File: src/rtl/pmem_stream_loader_if.sv
// Stream-in / program-memory-write bundle for pmem_stream_loader.
// master is the loader's view; slave is the byte source / memory side.
interface pmem_stream_loader_if #(
    parameter int unsigned ADDR_W  = 8,
    parameter int unsigned INSTR_W = 12
);
    logic [7:0]         in_data;
    logic               in_valid;
    logic               in_ready;
    logic [ADDR_W-1:0]  pmem_addr;
    logic [INSTR_W-1:0] pmem_wdata;
    logic               pmem_we;

    modport master (
        input  in_data, in_valid,
        output in_ready, pmem_addr, pmem_wdata, pmem_we
    );

    modport slave (
        output in_data, in_valid,
        input  in_ready, pmem_addr, pmem_wdata, pmem_we
    );
endinterface

File: src/rtl/pmem_stream_loader.sv
// LOAD-stage producer: unpacks a framed byte stream (count, hi/lo pairs,
// XOR checksum) into 12-bit program-memory writes and reports done/error.
module pmem_stream_loader #(
    parameter int unsigned ADDR_W     = 8,
    parameter int unsigned INSTR_W    = 12,
    parameter int unsigned START_ADDR = 0
) (
    input  logic                 clk,
    input  logic                 rst_n,
    input  logic                 start,
    pmem_stream_loader_if.master bus,
    output logic                 busy,
    output logic                 done,
    output logic                 error
);
    // Word counter must hold 2**ADDR_W and any 8-bit count byte.
    localparam int unsigned CW = ((ADDR_W > 8) ? ADDR_W : 8) + 1;

    typedef enum logic [2:0] {
        S_IDLE, S_HDR, S_HI, S_LO, S_CHK, S_DONE, S_ERR
    } state_e;

    state_e             state_q, state_d;
    logic               busy_q, busy_d;
    logic               done_q, done_d;
    logic               error_q, error_d;
    logic [ADDR_W-1:0]  addr_q, addr_d;
    logic [INSTR_W-1:0] wdata_q, wdata_d;
    logic               we_q, we_d;
    logic [7:0]         xor_q, xor_d;
    logic [7:0]         hi_q, hi_d;
    logic [CW-1:0]      cnt_q, cnt_d;
    logic [CW-1:0]      num_q, num_d;

    logic               ready;
    logic               xfer;
    logic [CW-1:0]      cnt_inc;

    assign ready   = (state_q == S_HDR) || (state_q == S_HI) ||
                     (state_q == S_LO)  || (state_q == S_CHK);
    assign xfer    = ready && bus.in_valid;
    assign cnt_inc = cnt_q + 1'b1;

    always_comb begin
        state_d = state_q;
        busy_d  = busy_q;
        done_d  = done_q;
        error_d = error_q;
        addr_d  = addr_q;
        wdata_d = wdata_q;
        we_d    = 1'b0;
        xor_d   = xor_q;
        hi_d    = hi_q;
        cnt_d   = cnt_q;
        num_d   = num_q;

        // Address advances in the cycle after each strobe.
        if (we_q) begin
            addr_d = addr_q + 1'b1;
        end

        unique case (state_q)
            S_IDLE: begin
                if (start) begin
                    state_d = S_HDR;
                    busy_d  = 1'b1;
                    done_d  = 1'b0;
                    error_d = 1'b0;
                    addr_d  = ADDR_W'(START_ADDR);
                    xor_d   = '0;
                    cnt_d   = '0;
                end
            end
            S_HDR: begin
                if (xfer) begin
                    num_d   = (bus.in_data == 8'h00) ? (CW'(1) << ADDR_W)
                                                     : CW'(bus.in_data);
                    state_d = S_HI;
                end
            end
            S_HI: begin
                if (xfer) begin
                    hi_d    = bus.in_data;
                    xor_d   = xor_q ^ bus.in_data;
                    state_d = S_LO;
                end
            end
            S_LO: begin
                if (xfer) begin
                    if (bus.in_data[7:4] != 4'h0) begin
                        state_d = S_ERR;
                    end else begin
                        xor_d   = xor_q ^ bus.in_data;
                        wdata_d = INSTR_W'({hi_q, bus.in_data[3:0]});
                        we_d    = 1'b1;
                        cnt_d   = cnt_inc;
                        state_d = (cnt_inc == num_q) ? S_CHK : S_HI;
                    end
                end
            end
            S_CHK: begin
                if (xfer) begin
                    state_d = (bus.in_data == xor_q) ? S_DONE : S_ERR;
                end
            end
            S_DONE: begin
                busy_d  = 1'b0;
                done_d  = 1'b1;
                state_d = S_IDLE;
            end
            S_ERR: begin
                busy_d  = 1'b0;
                error_d = 1'b1;
                state_d = S_IDLE;
            end
            default: state_d = S_IDLE;
        endcase
    end

    always_ff @(posedge clk or negedge rst_n) begin
        if (!rst_n) begin
            state_q <= S_IDLE;
            busy_q  <= 1'b0;
            done_q  <= 1'b0;
            error_q <= 1'b0;
            addr_q  <= ADDR_W'(START_ADDR);
            wdata_q <= '0;
            we_q    <= 1'b0;
            xor_q   <= '0;
            hi_q    <= '0;
            cnt_q   <= '0;
            num_q   <= '0;
        end else begin
            state_q <= state_d;
            busy_q  <= busy_d;
            done_q  <= done_d;
            error_q <= error_d;
            addr_q  <= addr_d;
            wdata_q <= wdata_d;
            we_q    <= we_d;
            xor_q   <= xor_d;
            hi_q    <= hi_d;
            cnt_q   <= cnt_d;
            num_q   <= num_d;
        end
    end

    assign bus.in_ready   = ready;
    assign bus.pmem_addr  = addr_q;
    assign bus.pmem_wdata = wdata_q;
    assign bus.pmem_we    = we_q;
    assign busy           = busy_q;
    assign done           = done_q;
    assign error          = error_q;
endmodule

File: src/flat_wrapper.sv
// flat-port wrapper written by rule: the top's interface ports become plain ports
module pmem_stream_loader_flat 
#(
    parameter int unsigned ADDR_W     = 8,
    parameter int unsigned INSTR_W    = 12,
    parameter int unsigned START_ADDR = 0
)
  (clk, rst_n, start, busy, done, error, bus_in_data, bus_in_valid, bus_in_ready, bus_pmem_addr, bus_pmem_wdata, bus_pmem_we);
  pmem_stream_loader_if #(.ADDR_W(ADDR_W), .INSTR_W(INSTR_W)) bus_i ();
  input  logic clk;
  input  logic rst_n;
  input  logic start;
  output logic busy;
  output logic done;
  output logic error;
  input wire logic [$bits(bus_i.in_data)-1:0] bus_in_data;
  input wire logic [$bits(bus_i.in_valid)-1:0] bus_in_valid;
  output wire logic [$bits(bus_i.in_ready)-1:0] bus_in_ready;
  output wire logic [$bits(bus_i.pmem_addr)-1:0] bus_pmem_addr;
  output wire logic [$bits(bus_i.pmem_wdata)-1:0] bus_pmem_wdata;
  output wire logic [$bits(bus_i.pmem_we)-1:0] bus_pmem_we;
  assign bus_i.in_data = bus_in_data;
  assign bus_i.in_valid = bus_in_valid;
  assign bus_in_ready = bus_i.in_ready;
  assign bus_pmem_addr = bus_i.pmem_addr;
  assign bus_pmem_wdata = bus_i.pmem_wdata;
  assign bus_pmem_we = bus_i.pmem_we;
  pmem_stream_loader #(.ADDR_W(ADDR_W), .INSTR_W(INSTR_W), .START_ADDR(START_ADDR)) u_core (.clk(clk), .rst_n(rst_n), .start(start), .bus(bus_i), .busy(busy), .done(done), .error(error));
endmodule
File: config.mk
export PLATFORM = asap7
export DESIGN_NAME = pmem_stream_loader_flat
export DESIGN_NICKNAME = d
export VERILOG_FILES = /design/src/rtl/pmem_stream_loader_if.sv /design/src/rtl/pmem_stream_loader.sv /design/src/flat_wrapper.sv
export SDC_FILE = /design/constraint.sdc
export NUM_CORES = 1
export LEC_CHECK = 0
export BUFFER_PORTS_ARGS = -buffer_cell BUFx2_ASAP7_75t_R
export CAP_MARGIN = 20
export CORE_MARGIN = 1
export CORE_UTILIZATION = 50
export CORNER = TC
export CTS_BUF_LIST = BUFx2_ASAP7_75t_R BUFx4_ASAP7_75t_R BUFx8_ASAP7_75t_R
export DETAILED_ROUTE_END_ITERATION = 7
export PLACE_DENSITY = 0.72
export SETUP_SLACK_MARGIN = 5.0
export SYNTH_ARGS = -nofsm -noshare
export SYNTH_HDL_FRONTEND = slang
export SYNTH_SLANG_ARGS = --single-unit
File: constraint.sdc
# times in ps, capacitances in fF
create_clock -name clk -period 300 [get_ports clk]
set_input_delay 60 -clock clk [delete_from_list [all_inputs] [get_ports clk]]
set_output_delay 60 -clock clk [all_outputs]
set_load 1 [all_outputs]
==> impl_results.md, run 1 <==
- Failing checks: setup timing
- Smallest setup slack after layout: -2.91 ps
- Synth Cell Area: 48.6 sq um
- Max Root-Sink Buffers: 2
- NumNets Final: 479
- Core Region: 95.5 sq um
- Routed WL: 901 um
- Final hold vios: 0
- Top cells by count, synth: 61 x DFFASRHQNx1, 41 x INVx1, 36 x AO21x1
- Placed Cells: 519
- Antenna cell count: 0
- Initial DRC count: 97
- Cell family with most CP delay: simple AND/OR/NAND/NOR gates
- Final Core Density: 62.9%
- P&R area growth vs syn: 23.7%
- Grt ovf: 0
- H-tree Lvls: 3
- Prevailing post-synth register cell: DFFASRHQNx1
- Clock slew at reported path FFs: 36 ps
- Port buffer count: 36
- Yosys Warn Count: 1
- Vias per cell: 6.26
- Setup TNS: -4.80 ps
- TritonRoute pass-1 iters: 4
- Reg2reg start: u_core.cnt_q[3]
- Register area share after synthesis: 47.6%
- Arr. time, crit path: 361 ps
- Synth cell types: 31
- Final worst-path cycle share: 101%
- WL/cell: 1.66 um
- Synth area leader: DFFASRHQNx1
- Crit-path max cell delay: 66 ps
- Final std cells w/o fill: 544
- Initial Utilization: 50.8%
- CP bufs+invs: 1
- Slew HR: 65.0%
- Worst setup EP type: flip-flop
- CP Cell Sequence: OR4x1, BUFx6f, OA211x2, OR3x1, OR5x1, OA21x2, OR3x1
- Reg-to-reg endpoint: u_core.state_q[1]
- Total of max-cap violations: 0
- DIE AREA: 141 sq um
- Static Leak: 43.8 nW
- Antenna Violating Nets Remaining: 0
- Reg2Reg Setup Slack: -3 ps
- Slowest cell on crit path: DFFASRHQNx1
- Mapped Cells: 336
- GPL Wtd Cong: 0.546
- # rows: 36
- Clock sink total: 61
- Seq cells post-synth: 61
- Vias: 3406
- Synthesized area per cell: 0.144 sq um
- Clock latency on the worst-skew pair: 63 ps
- RSZ-0062 raised after global routing: yes
- Clk_skew: 6.20 ps
- Max VDD drop: 5.82 mV
- Hold Crit Class: in -> async
- Maximum clock rate: 3.30 GHz
- CP startpoint kind: flip-flop
- Critical-path maximum fanout: 5
- FFs w/ async S/R, synth: 100%
- Status: complete, but fails checks
- Cell with the most instances after synthesis: DFFASRHQNx1
- Final worst path period need: 303 ps
- PD cells: 16700 mW/mm^2
- Number of fill cells: 507
- Area fraction of the dominant cell type after synthesis: 47.6%
- Min Hold Slack: 7.19 ps
- Vias in the first global route: 3131
- Die height: 11.9 um
- Inserted Clock Buffers: 9
- Cell mode on critical path: OR3x1
- Synth top area cells: DFFASRHQNx1 48%, AO21x1 6.5%, NAND2x1 5.8%
- Storage element area: 23.1 sq um
- Critical Path RT: 358 ps
- Slew of the pin with the lowest slew margin: 112 ps
- Slew Viols, Final: 0
- Width of the die: 11.9 um
- Overall global routing resource usage: 8.26%
- Proportion of layout cells with a drive suffix above 1: 35.2%
- Num ports: 37
- Root Buffer: BUFx2
- Final setup vio count: 2
- CTS tree: built
- First-pass GRT wire length: 1.47 mm
- Area of the multi-input gates: 22.2 sq um
- Kind of critical path: reg -> reg
- DRC Markers: 0
- Dpl hpwl: 649 um
- Cell depth of the worst flop-to-flop path: 7
- Largest net degree at the start of global routing: 39
final cells by class:
class,instances,area share (%)
Clock buffer,12,1.63
Clock inverter,4,0.971
Inverter,43,3.20
Multi-Input combinational cell,215,37.0
Sequential cell,61,38.5
Tap cell,72,3.50
Tie cell,61,4.44
Timing Repair Buffer,76,10.7
what timing repair did:
action | 4_1_cts | 5_1_grt
pin swaps | 0 | 7
endpoints found under the hold margin | 0 | 0
gates resized for setup | 1 | 2
endpoints found under the setup margin | 3 | 4
setup buffers | 5 | 3
gates cloned | 0 | 1
hold buffers | 0 | 0
per-stage QoR:
stage	total power, mW	area [sq um]	setup slack [ps]
floorplan	0.747	51.3	-12.5
global placement	0.832	57.6	6.15
detailed placement	0.837	57.6	0.541
CTS	0.997	59.7	-1.36
global route	1.04	60.1	-8.79
finish	1.00	60.1	-2.91
routing by layer:
| metal | up-vias | track usage, % | part of all wire, % | routed length (um) |
|---|---|---|---|---|
| M1 | 1319 | - | - | - |
| M2 | 1876 | 19.9 | 37 | 336 |
| M3 | 181 | 15.9 | 49 | 439 |
| M4 | 28 | 2.59 | 11 | 100 |
| M5 | 2 | 2.26 | 2.7 | 24 |
| M6 | 0 | 0 | 0 | 0 |
| M7 | - | 0 | 0 | 0 |
sequential cells by signal, summed over array words and instances (netlist names):
name	count
u_core.bus.pmem_addr	8
u_core.bus.pmem_wdata	12
u_core.bus.pmem_we	1
u_core.busy	1
u_core.cnt_q	9
u_core.done	1
u_core.error	1
u_core.hi_q	8
u_core.num_q	9
u_core.state_q	3
u_core.xor_q	8
logic make-up after synthesis:
family	synth area share [%]
buffers and inverters	6.82
AOI/OAI and AO/OA	19.3
other	0.0901
and+or+nand+nor	20.5
xor gates and xnor gates	5.65
DFF	47.6
worst max-delay path by stage:
stage | from | to | slack [ps] | cells after the start
floorplan | u_core.cnt_q[1] | u_core.state_q[2] | -13 | 7
global placement | u_core.cnt_q[3] | u_core.state_q[1] | 6 | 7
detailed placement | u_core.cnt_q[2] | u_core.state_q[1] | 0.5 | 7
CTS | u_core.cnt_q[0] | u_core.state_q[1] | -1 | 7
global route | u_core.cnt_q[1] | u_core.state_q[2] | -9 | 7
finish | u_core.cnt_q[3] | u_core.state_q[1] | -3 | 7
power breakdown:
part	switching [mW]	internal, mW	leakage, nW	total (mW)
registers	0.0621	0.301	9.56	0.364
logic	0.225	0.264	32.8	0.489
clock network	0.0945	0.0550	1.44	0.149
placed cells by master, fill, tap and decap left out:
cell type,n
CKINVDCx5p33,1
AND3x1,11
INVx5,1
BUFx3,36
AOI211x1,3
OR4x1,5
NOR2x1,17
AND2x4,1
XOR2x2,9
NAND2x1,31
TIEHIx1,61
OR5x1,2
OR3x2,1
INVx1,41
DFFASRHQNx1,61
OA21x2,27
NOR3x1,2
INVx2,1
OA211x2,4
AND5x1,2
INVx3,2
NAND2x2,1
XNOR2x2,7
BUFx6f,5
AOI21x1,2
XNOR2x1,1
INVx4,1
OR3x1,9
OAI21x1,4
AND4x1,5
AOI22x1,1
NOR2x2,1
BUFx8,1
AND2x2,8
BUFx2,46
AO21x1,36
OR2x2,13
AO32x1,4
OAI22x1,8
Power figures use the tool's default switching activity.
==> inputs of run 2 (changes only) <==
--- a/config.mk
+++ b/config.mk
@@ -12,7 +12,7 @@
 export CORNER = TC
 export CTS_BUF_LIST = BUFx2_ASAP7_75t_R BUFx4_ASAP7_75t_R BUFx8_ASAP7_75t_R
 export DETAILED_ROUTE_END_ITERATION = 7
-export PLACE_DENSITY = 0.72
+export PLACE_DENSITY = 0.74
 export SETUP_SLACK_MARGIN = 5.0
 export SYNTH_ARGS = -nofsm -noshare
 export SYNTH_HDL_FRONTEND = slang
==> run 2 against run 1 <==
Largest power group unchanged; final cell count rose by 0.55%; clock skew is 0.69 ps higher; sequential power about the same; core utilization is 0.43 points higher; the flow still finishes with violations (setup timing); critical endpoint unchanged; sequential share of layout area shrank 0.26 points; die area is the same; via count rose by 2.3%.
==> impl_results.md, run 2 (synthesized netlist as in run 1, its figures left out) <==
- Comb power frac: 49.2% (+0.4 points)
- CP Cell Sequence: OR4x1, BUFx6f, OR3x2, XNOR2x1, OR5x1, OA21x2, OR3x1
- Die height: 11.9 um (unchanged)
- Num ports: 37 (unchanged)
- Critical Path RT: 360 ps (+2 ps)
- Clock slew at reported path FFs: 39 ps (+3 ps)
- Storage element area: 23.1 sq um (unchanged)
- Clock sink total: 61 (unchanged)
- Proportion of layout cells with a drive suffix above 1: 35.8% (+0.62 points)
- Worst setup EP type: flip-flop
- CP bufs+invs: 1 (unchanged)
- Cell family with most CP delay: simple AND/OR/NAND/NOR gates
- Reg-to-reg endpoint: u_core.state_q[1]
- Reg2reg start: u_core.cnt_q[1]
- PD cells: 16900 mW/mm^2 (+1.1%)
- Switching share of power: 38.7% (+0.64 points)
- Maximum clock rate: 3.23 GHz (-2.2%)
- CP startpoint kind: flip-flop
- Smallest setup slack after layout: -9.83 ps (-6.92 ps)
- Vias per cell: 6.37 (+1.7%)
- GPL Wtd Cong: 0.590 (+8.1%)
- Inserted Clock Buffers: 9 (unchanged)
- TritonRoute pass-1 iters: 4 (unchanged)
- Largest register FFs: 12 (unchanged)
- Final worst-path cycle share: 103% (+2.3 points)
- Status: complete, but fails checks
- Slew Viols, Final: 0 (unchanged)
- Reg2Reg Setup Slack: -10 ps (-7 ps)
- Int Power: 0.625 mW (+0.76%)
- Crit path from: u_core.cnt_q[1]
- WL/cell: 1.70 um (+2.9%)
- Largest net degree at the start of global routing: 62 (+59%)
- Port buffer count: 36 (unchanged)
- Setup TNS: -14.1 ps (-9.29 ps)
- Most frequent cells in the layout: 61 x DFFASRHQNx1, 61 x TIEHIx1, 44 x BUFx2
- Total of max-cap violations: 0 (unchanged)
- Vias in the first global route: 3215 (+2.7%)
- Kind of critical path: reg -> reg
- Final std cells w/o fill: 547 (+0.55%)
- Static Leak: 44.8 nW (+2.5%)
- Initial DRC count: 109 (+12%)
- Clock share of power: 15.1% (+0.2 points)
- Hold Buf Count CTS: 0 (unchanged)
- DRC Markers: 0 (unchanged)
- Placed Cells: 513 (-1.2%)
- Routed WL: 932 um (+3.4%)
- NumNets Final: 482 (+0.63%)
- Critical Path End: u_core.state_q[1]
- Hold Crit Class: in -> async
- Cell depth of the worst flop-to-flop path: 7 (unchanged)
- Root Buffer: BUFx2
- DIE AREA: 141 sq um (unchanged)
- Number of fill cells: 504 (-0.59%)
- Final worst path period need: 310 ps (+6.92 ps)
- Crit-path max cell delay: 69 ps (+3 ps)
- Crit path depth: 7 (unchanged)
- Sequential share of power: 35.7% (-0.6 points)
- Failing checks: setup timing
- Dpl hpwl: 650 um (+0.23%)
- Pre-CTS setup slack: -1.96 ps (-2.50 ps)
- # rows: 36 (unchanged)
- Slowest cell on crit path: DFFASRHQNx1
- H-tree Lvls: 3 (unchanged)
- Max Root-Sink Buffers: 2 (unchanged)
- Design Area, Final: 60.5 sq um (+0.68%)
- P&R area growth vs syn: 24.5%
- Clock latency on the worst-skew pair: 65 ps (+2 ps)
- Width of the die: 11.9 um (unchanged)
- Initial Utilization: 50.8% (unchanged)
- RSZ-0062 raised after global routing: yes
- Max VDD drop: 5.11 mV (-12%)
- First-pass GRT wire length: 1.53 mm (+3.9%)
- Final Core Density: 63.3% (+0.43 points)
- Antenna Violating Nets Remaining: 0 (unchanged)
- Slew HR: 61.4% (-3.5 points)
- Arr. time, crit path: 369 ps (+9 ps)
- Area of the multi-input gates: 22.2 sq um (unchanged)
- CTS tree: built
- Critical-path maximum fanout: 11 (+6)
- Grt ovf: 0 (unchanged)
- Vias: 3483 (+2.3%)
- Final hold vios: 0 (unchanged)
- Post-DP Area: 57.1 sq um (-0.81%)
- Slew of the pin with the lowest slew margin: 123 ps (+11.3 ps)
- P_sw: 0.395 mW (+3.5%)
- Final setup vio count: 2 (unchanged)
- Overall global routing resource usage: 8.56% (+0.30 points)
- Core Region: 95.5 sq um (unchanged)
- Clk_skew: 6.89 ps (+0.687 ps)
- Antenna cell count: 0 (unchanged)
[run 2: changes by cell type in the layout (fill, tap and decap cells not counted)]
cell / before / now
BUFx2: 46 / 44
BUFx3: 36 / 38
INVx3: 2 / 4
BUFx6f: 5 / 6
INVx1: 41 / 40
INVx2: 1 / 0
INVx4: 1 / 2
INVx5: 1 / 2
[run 2: power by group through the flow]
stage,Clock (mW),Sequential [mW],Combinational [mW]
after global placement,0,0.375,0.452
after floorplan,0,0.364,0.383
after CTS,0.154,0.364,0.482
after global routing,0.163,0.369,0.524
after detailed placement,0,0.376,0.458
final,0.154,0.364,0.502
[run 2: worst min path at each step]
stage / startpoint / to / depth (start not counted)
finish: rst_n / u_core.bus.pmem_wdata[7] / 2
global route: rst_n / u_core.cnt_q[3] / 2
CTS: rst_n / u_core.cnt_q[5] / 2
detailed placement: u_core.xor_q[3] / u_core.xor_q[3] / 1
global placement: u_core.xor_q[7] / u_core.xor_q[7] / 1
floorplan: rst_n / u_core.bus.pmem_addr[0] / 0
[run 2: layout make-up]
type / count / share of cell area, %
sequential: 61 / 38.2
clock inverter: 6 / 1.25
tie: 61 / 4.41
multi-input combinational: 215 / 36.8
inverter: 43 / 3.28
timing repair buffer: 79 / 11.2
tap: 72 / 3.47
clock buffer: 10 / 1.37
[run 2: metal layers]
| layer | part of all wire, % | GRT usage (%) | vias to the layer above | routed length [um] |
|---|---|---|---|---|
| M7 | 0 | 0 | - | 0 |
| M5 | 2.7 | 2.80 | 0 | 25 |
| M2 | 37 | 20.4 | 1940 | 346 |
| M1 | - | - | 1325 | - |
| M6 | 0 | 0 | 0 | 0 |
| M3 | 50 | 16.5 | 188 | 467 |
| M4 | 10 | 2.62 | 30 | 93 |
[run 2: worst register-to-register path, stage delays in order, from the launching register on]
cell and delay, ps:
DFFASRHQNx1 69, OR4x1 44, BUFx6f 25, OR3x2 41
XNOR2x1 24, OR5x1 45, OA21x2 26, OR3x1 31
[run 2: through the flow]
step	total power [mW]	hold WS, ps
floorplan	0.747	38.8
global placement	0.827	61.8
detailed placement	0.834	62.7
CTS	0.999	9.90
global route	1.06	6.36
finish	1.02	10.5
[run 2: repair_timing]
action	4_1_cts	5_1_grt
pin swaps	2	4
resized for setup	8	1
endpoints found under the setup margin	5	18
setup buffers	6	11
gates cloned	1	0
==> inputs of run 3 (changes only) <==
--- a/config.mk
+++ b/config.mk
@@ -12,7 +12,7 @@
 export CORNER = TC
 export CTS_BUF_LIST = BUFx2_ASAP7_75t_R BUFx4_ASAP7_75t_R BUFx8_ASAP7_75t_R
 export DETAILED_ROUTE_END_ITERATION = 7
-export PLACE_DENSITY = 0.74
+export PLACE_DENSITY = 0.71
 export SETUP_SLACK_MARGIN = 5.0
 export SYNTH_ARGS = -nofsm -noshare
 export SYNTH_HDL_FRONTEND = slang
==> constraint.sdc (replaced) <==
# times in ps, capacitances in fF
create_clock -name clk -period 380 [get_ports clk]
set_input_delay 76 -clock clk [delete_from_list [all_inputs] [get_ports clk]]
set_output_delay 76 -clock clk [all_outputs]
set_load 1 [all_outputs]
==> run 3 against run 2 <==
The flow now finishes without violations; routed wire length fell by 7.7%; core utilization fell by 4.1 points; sequential share of layout area rose by 2.7 points; cell area fell by 6.5%; clock power fell by 28%; power fell by 26%; combinational power fell by 31%; first-iteration DRC count fell by 28%; sequential power fell by 19%; register-to-register slack improved by 38 ps; clock skew fell by 0.41 ps; hold slack improved by 17 ps; critical path type unchanged; critical endpoint unchanged.
==> impl_results.md, run 3 (synthesized netlist as in run 1, its figures left out) <==
- Largest net degree at the start of global routing: 62 (unchanged)
- Total of max-cap violations: 0 (unchanged)
- Static Leak: 37.6 nW (-16%)
- Final std cells w/o fill: 512 (-6.4%)
- PD cells: 13300 mW/mm^2 (-21%)
- Port buffer count: 36 (unchanged)
- Clock slew at reported path FFs: 35 ps (-4 ps)
- Number of fill cells: 537 (+6.5%)
- H-tree Lvls: 3 (unchanged)
- Final worst-path cycle share: 92.5% (-11 points)
- Area of the multi-input gates: 22.1 sq um (-0.79%)
- Routed WL: 860 um (-7.7%)
- Post-cts gate resize count: 0 (-8)
- Antenna Violating Nets Remaining: 0 (unchanged)
- Maximum clock rate: 2.84 GHz (-12%)
- DRC Markers: 0 (unchanged)
- GPL Wtd Cong: 0.533 (-9.6%)
- Root Buffer: BUFx2
- Setup TNS: 0 ps (+14.1 ps)
- Die height: 11.9 um (unchanged)
- Slew Viols, Final: 0 (unchanged)
- WL/cell: 1.68 um (-1.4%)
- Final hold vios: 0 (unchanged)
- Clock sink total: 61 (unchanged)
- Initial Utilization: 50.8% (unchanged)
- Post-CTS Setup Inserts: 0 (-6)
- # rows: 36 (unchanged)
- Initial DRC count: 78 (-28%)
- Inserted Clock Buffers: 9 (unchanged)
- Wire length on M3: 404 um (-13%)
- Grt ovf: 0 (unchanged)
- Overall global routing resource usage: 7.99% (-0.57 points)
- Most frequent cells in the layout: 61 x DFFASRHQNx1, 61 x TIEHIx1, 45 x BUFx2
- Design Area, Final: 56.5 sq um (-6.5%)
- Placed Cells: 496 (-3.3%)
- Slew of the pin with the lowest slew margin: 171 ps (+47.2 ps)
- Num ports: 37 (unchanged)
- Hold Buf Count CTS: 0 (unchanged)
- Vias per cell: 6.38 (+0.21%)
- Clock latency on the worst-skew pair: 65 ps (about the same)
- Hold Crit Class: in -> async
- Post-DP Area: 55.3 sq um (-3.2%)
- M2 wire length: 330 um (-4.6%)
- Vias: 3267 (-6.2%)
- Kind of critical path: reg -> reg
- Worst setup EP type: flip-flop
- P&R area growth vs syn: 16.4%
- TritonRoute pass-1 iters: 4 (unchanged)
- Max VDD drop: 3.33 mV (-35%)
- Largest register FFs: 12 (unchanged)
- Status: finished, final reports clean
- M4 Routed Length: 96 um (+3.2%)
- Clk_skew: 6.48 ps (-0.408 ps)
- NumNets Final: 447 (-7.3%)
- Min Hold Slack: 27.7 ps (+17.3 ps)
- Final worst path period need: 352 ps (+41.8 ps)
- Slew HR: 46.7% (-15 points)
- Antenna cell count: 0 (unchanged)
- Max Root-Sink Buffers: 2 (unchanged)
- Critical Path RT: 440 ps (+81 ps)
- Critical-path maximum fanout: 14 (+3)
- CP startpoint kind: flip-flop
- Arr. time, crit path: 412 ps (+43 ps)
- First-pass GRT wire length: 1.42 mm (-7.1%)
- CTS tree: built
- Final setup vio count: 0 (-2)
- Storage element area: 23.1 sq um (unchanged)
- DIE AREA: 141 sq um (unchanged)
- Width of the die: 11.9 um (unchanged)
- Proportion of layout cells with a drive suffix above 1: 30.0% (-5.8 points)
- Dpl hpwl: 625 um (-4.0%)
- RSZ-0062 raised after global routing: no
- Core Region: 95.5 sq um (unchanged)
- Vias in the first global route: 3028 (-5.8%)
run 3: cell types whose count changed in the layout (fill, tap and decap cells not counted), sizes merged:
cell | previous run | this run
CKINVDC | 1 | 0
BUF | 89 | 53
INV | 48 | 50
run 3: stage by stage:
stage	util, %	total power [mW]	setup WS [ps]
2_1_floorplan	-	0.587	62.6
3_3_place_gp	57.8	0.643	38.4
3_5_place_dp	57.8	0.646	36.5
4_1_cts	59.2	0.754	29.0
5_1_grt	59.2	0.781	19.3
6_report	59.2	0.751	28.4
run 3: critical path, stage by stage, from the launching register on:
cell	delay [ps]
DFFASRHQNx1	77
OR4x1	84
OR3x2	59
XNOR2x1	26
OR5x1	45
OA21x2	25
OR3x1	30
run 3: final cells by class:
cell class                      instances  share of cell area, %
Tap cell                               72                   3.71
Timing Repair Buffer                   44                   5.98
Clock inverter                          7                   1.08
Inverter                               43                   3.38
Sequential cell                        61                   40.9
Clock buffer                            9                   1.16
Tie cell                               61                   4.72
Multi-Input combinational cell        215                   39.1
run 3: report_power, final:
group	leakage, nW	switching [mW]	internal [mW]
registers	9.56	0.0566	0.238
logic	26.7	0.163	0.183
clock network	1.33	0.0781	0.0327
run 3: worst paths after layout:
kind                                 start                end  slack, ps  depth (start not counted)
max                        u_core.cnt_q[3]  u_core.state_q[1]         28                          6
min                                  rst_n    u_core.num_q[1]         28                          2
max reg2reg                u_core.cnt_q[3]  u_core.state_q[1]         28                          6
min reg2reg                u_core.xor_q[7]    u_core.xor_q[7]         61                          1
max in group asynchronous            rst_n  u_core.state_q[2]        315                          2
min in group clk                     start        u_core.done         35                          3
run 3: layer usage:
metal  vias up  track usage [%]  share of wire (%)
M1        1254                -                  -
M2        1796             19.3                 38
M3         187             14.9                 47
M4          30             2.59                 11
M5           0             2.74                3.4
M6           0                0                  0
M7           -                0                  0
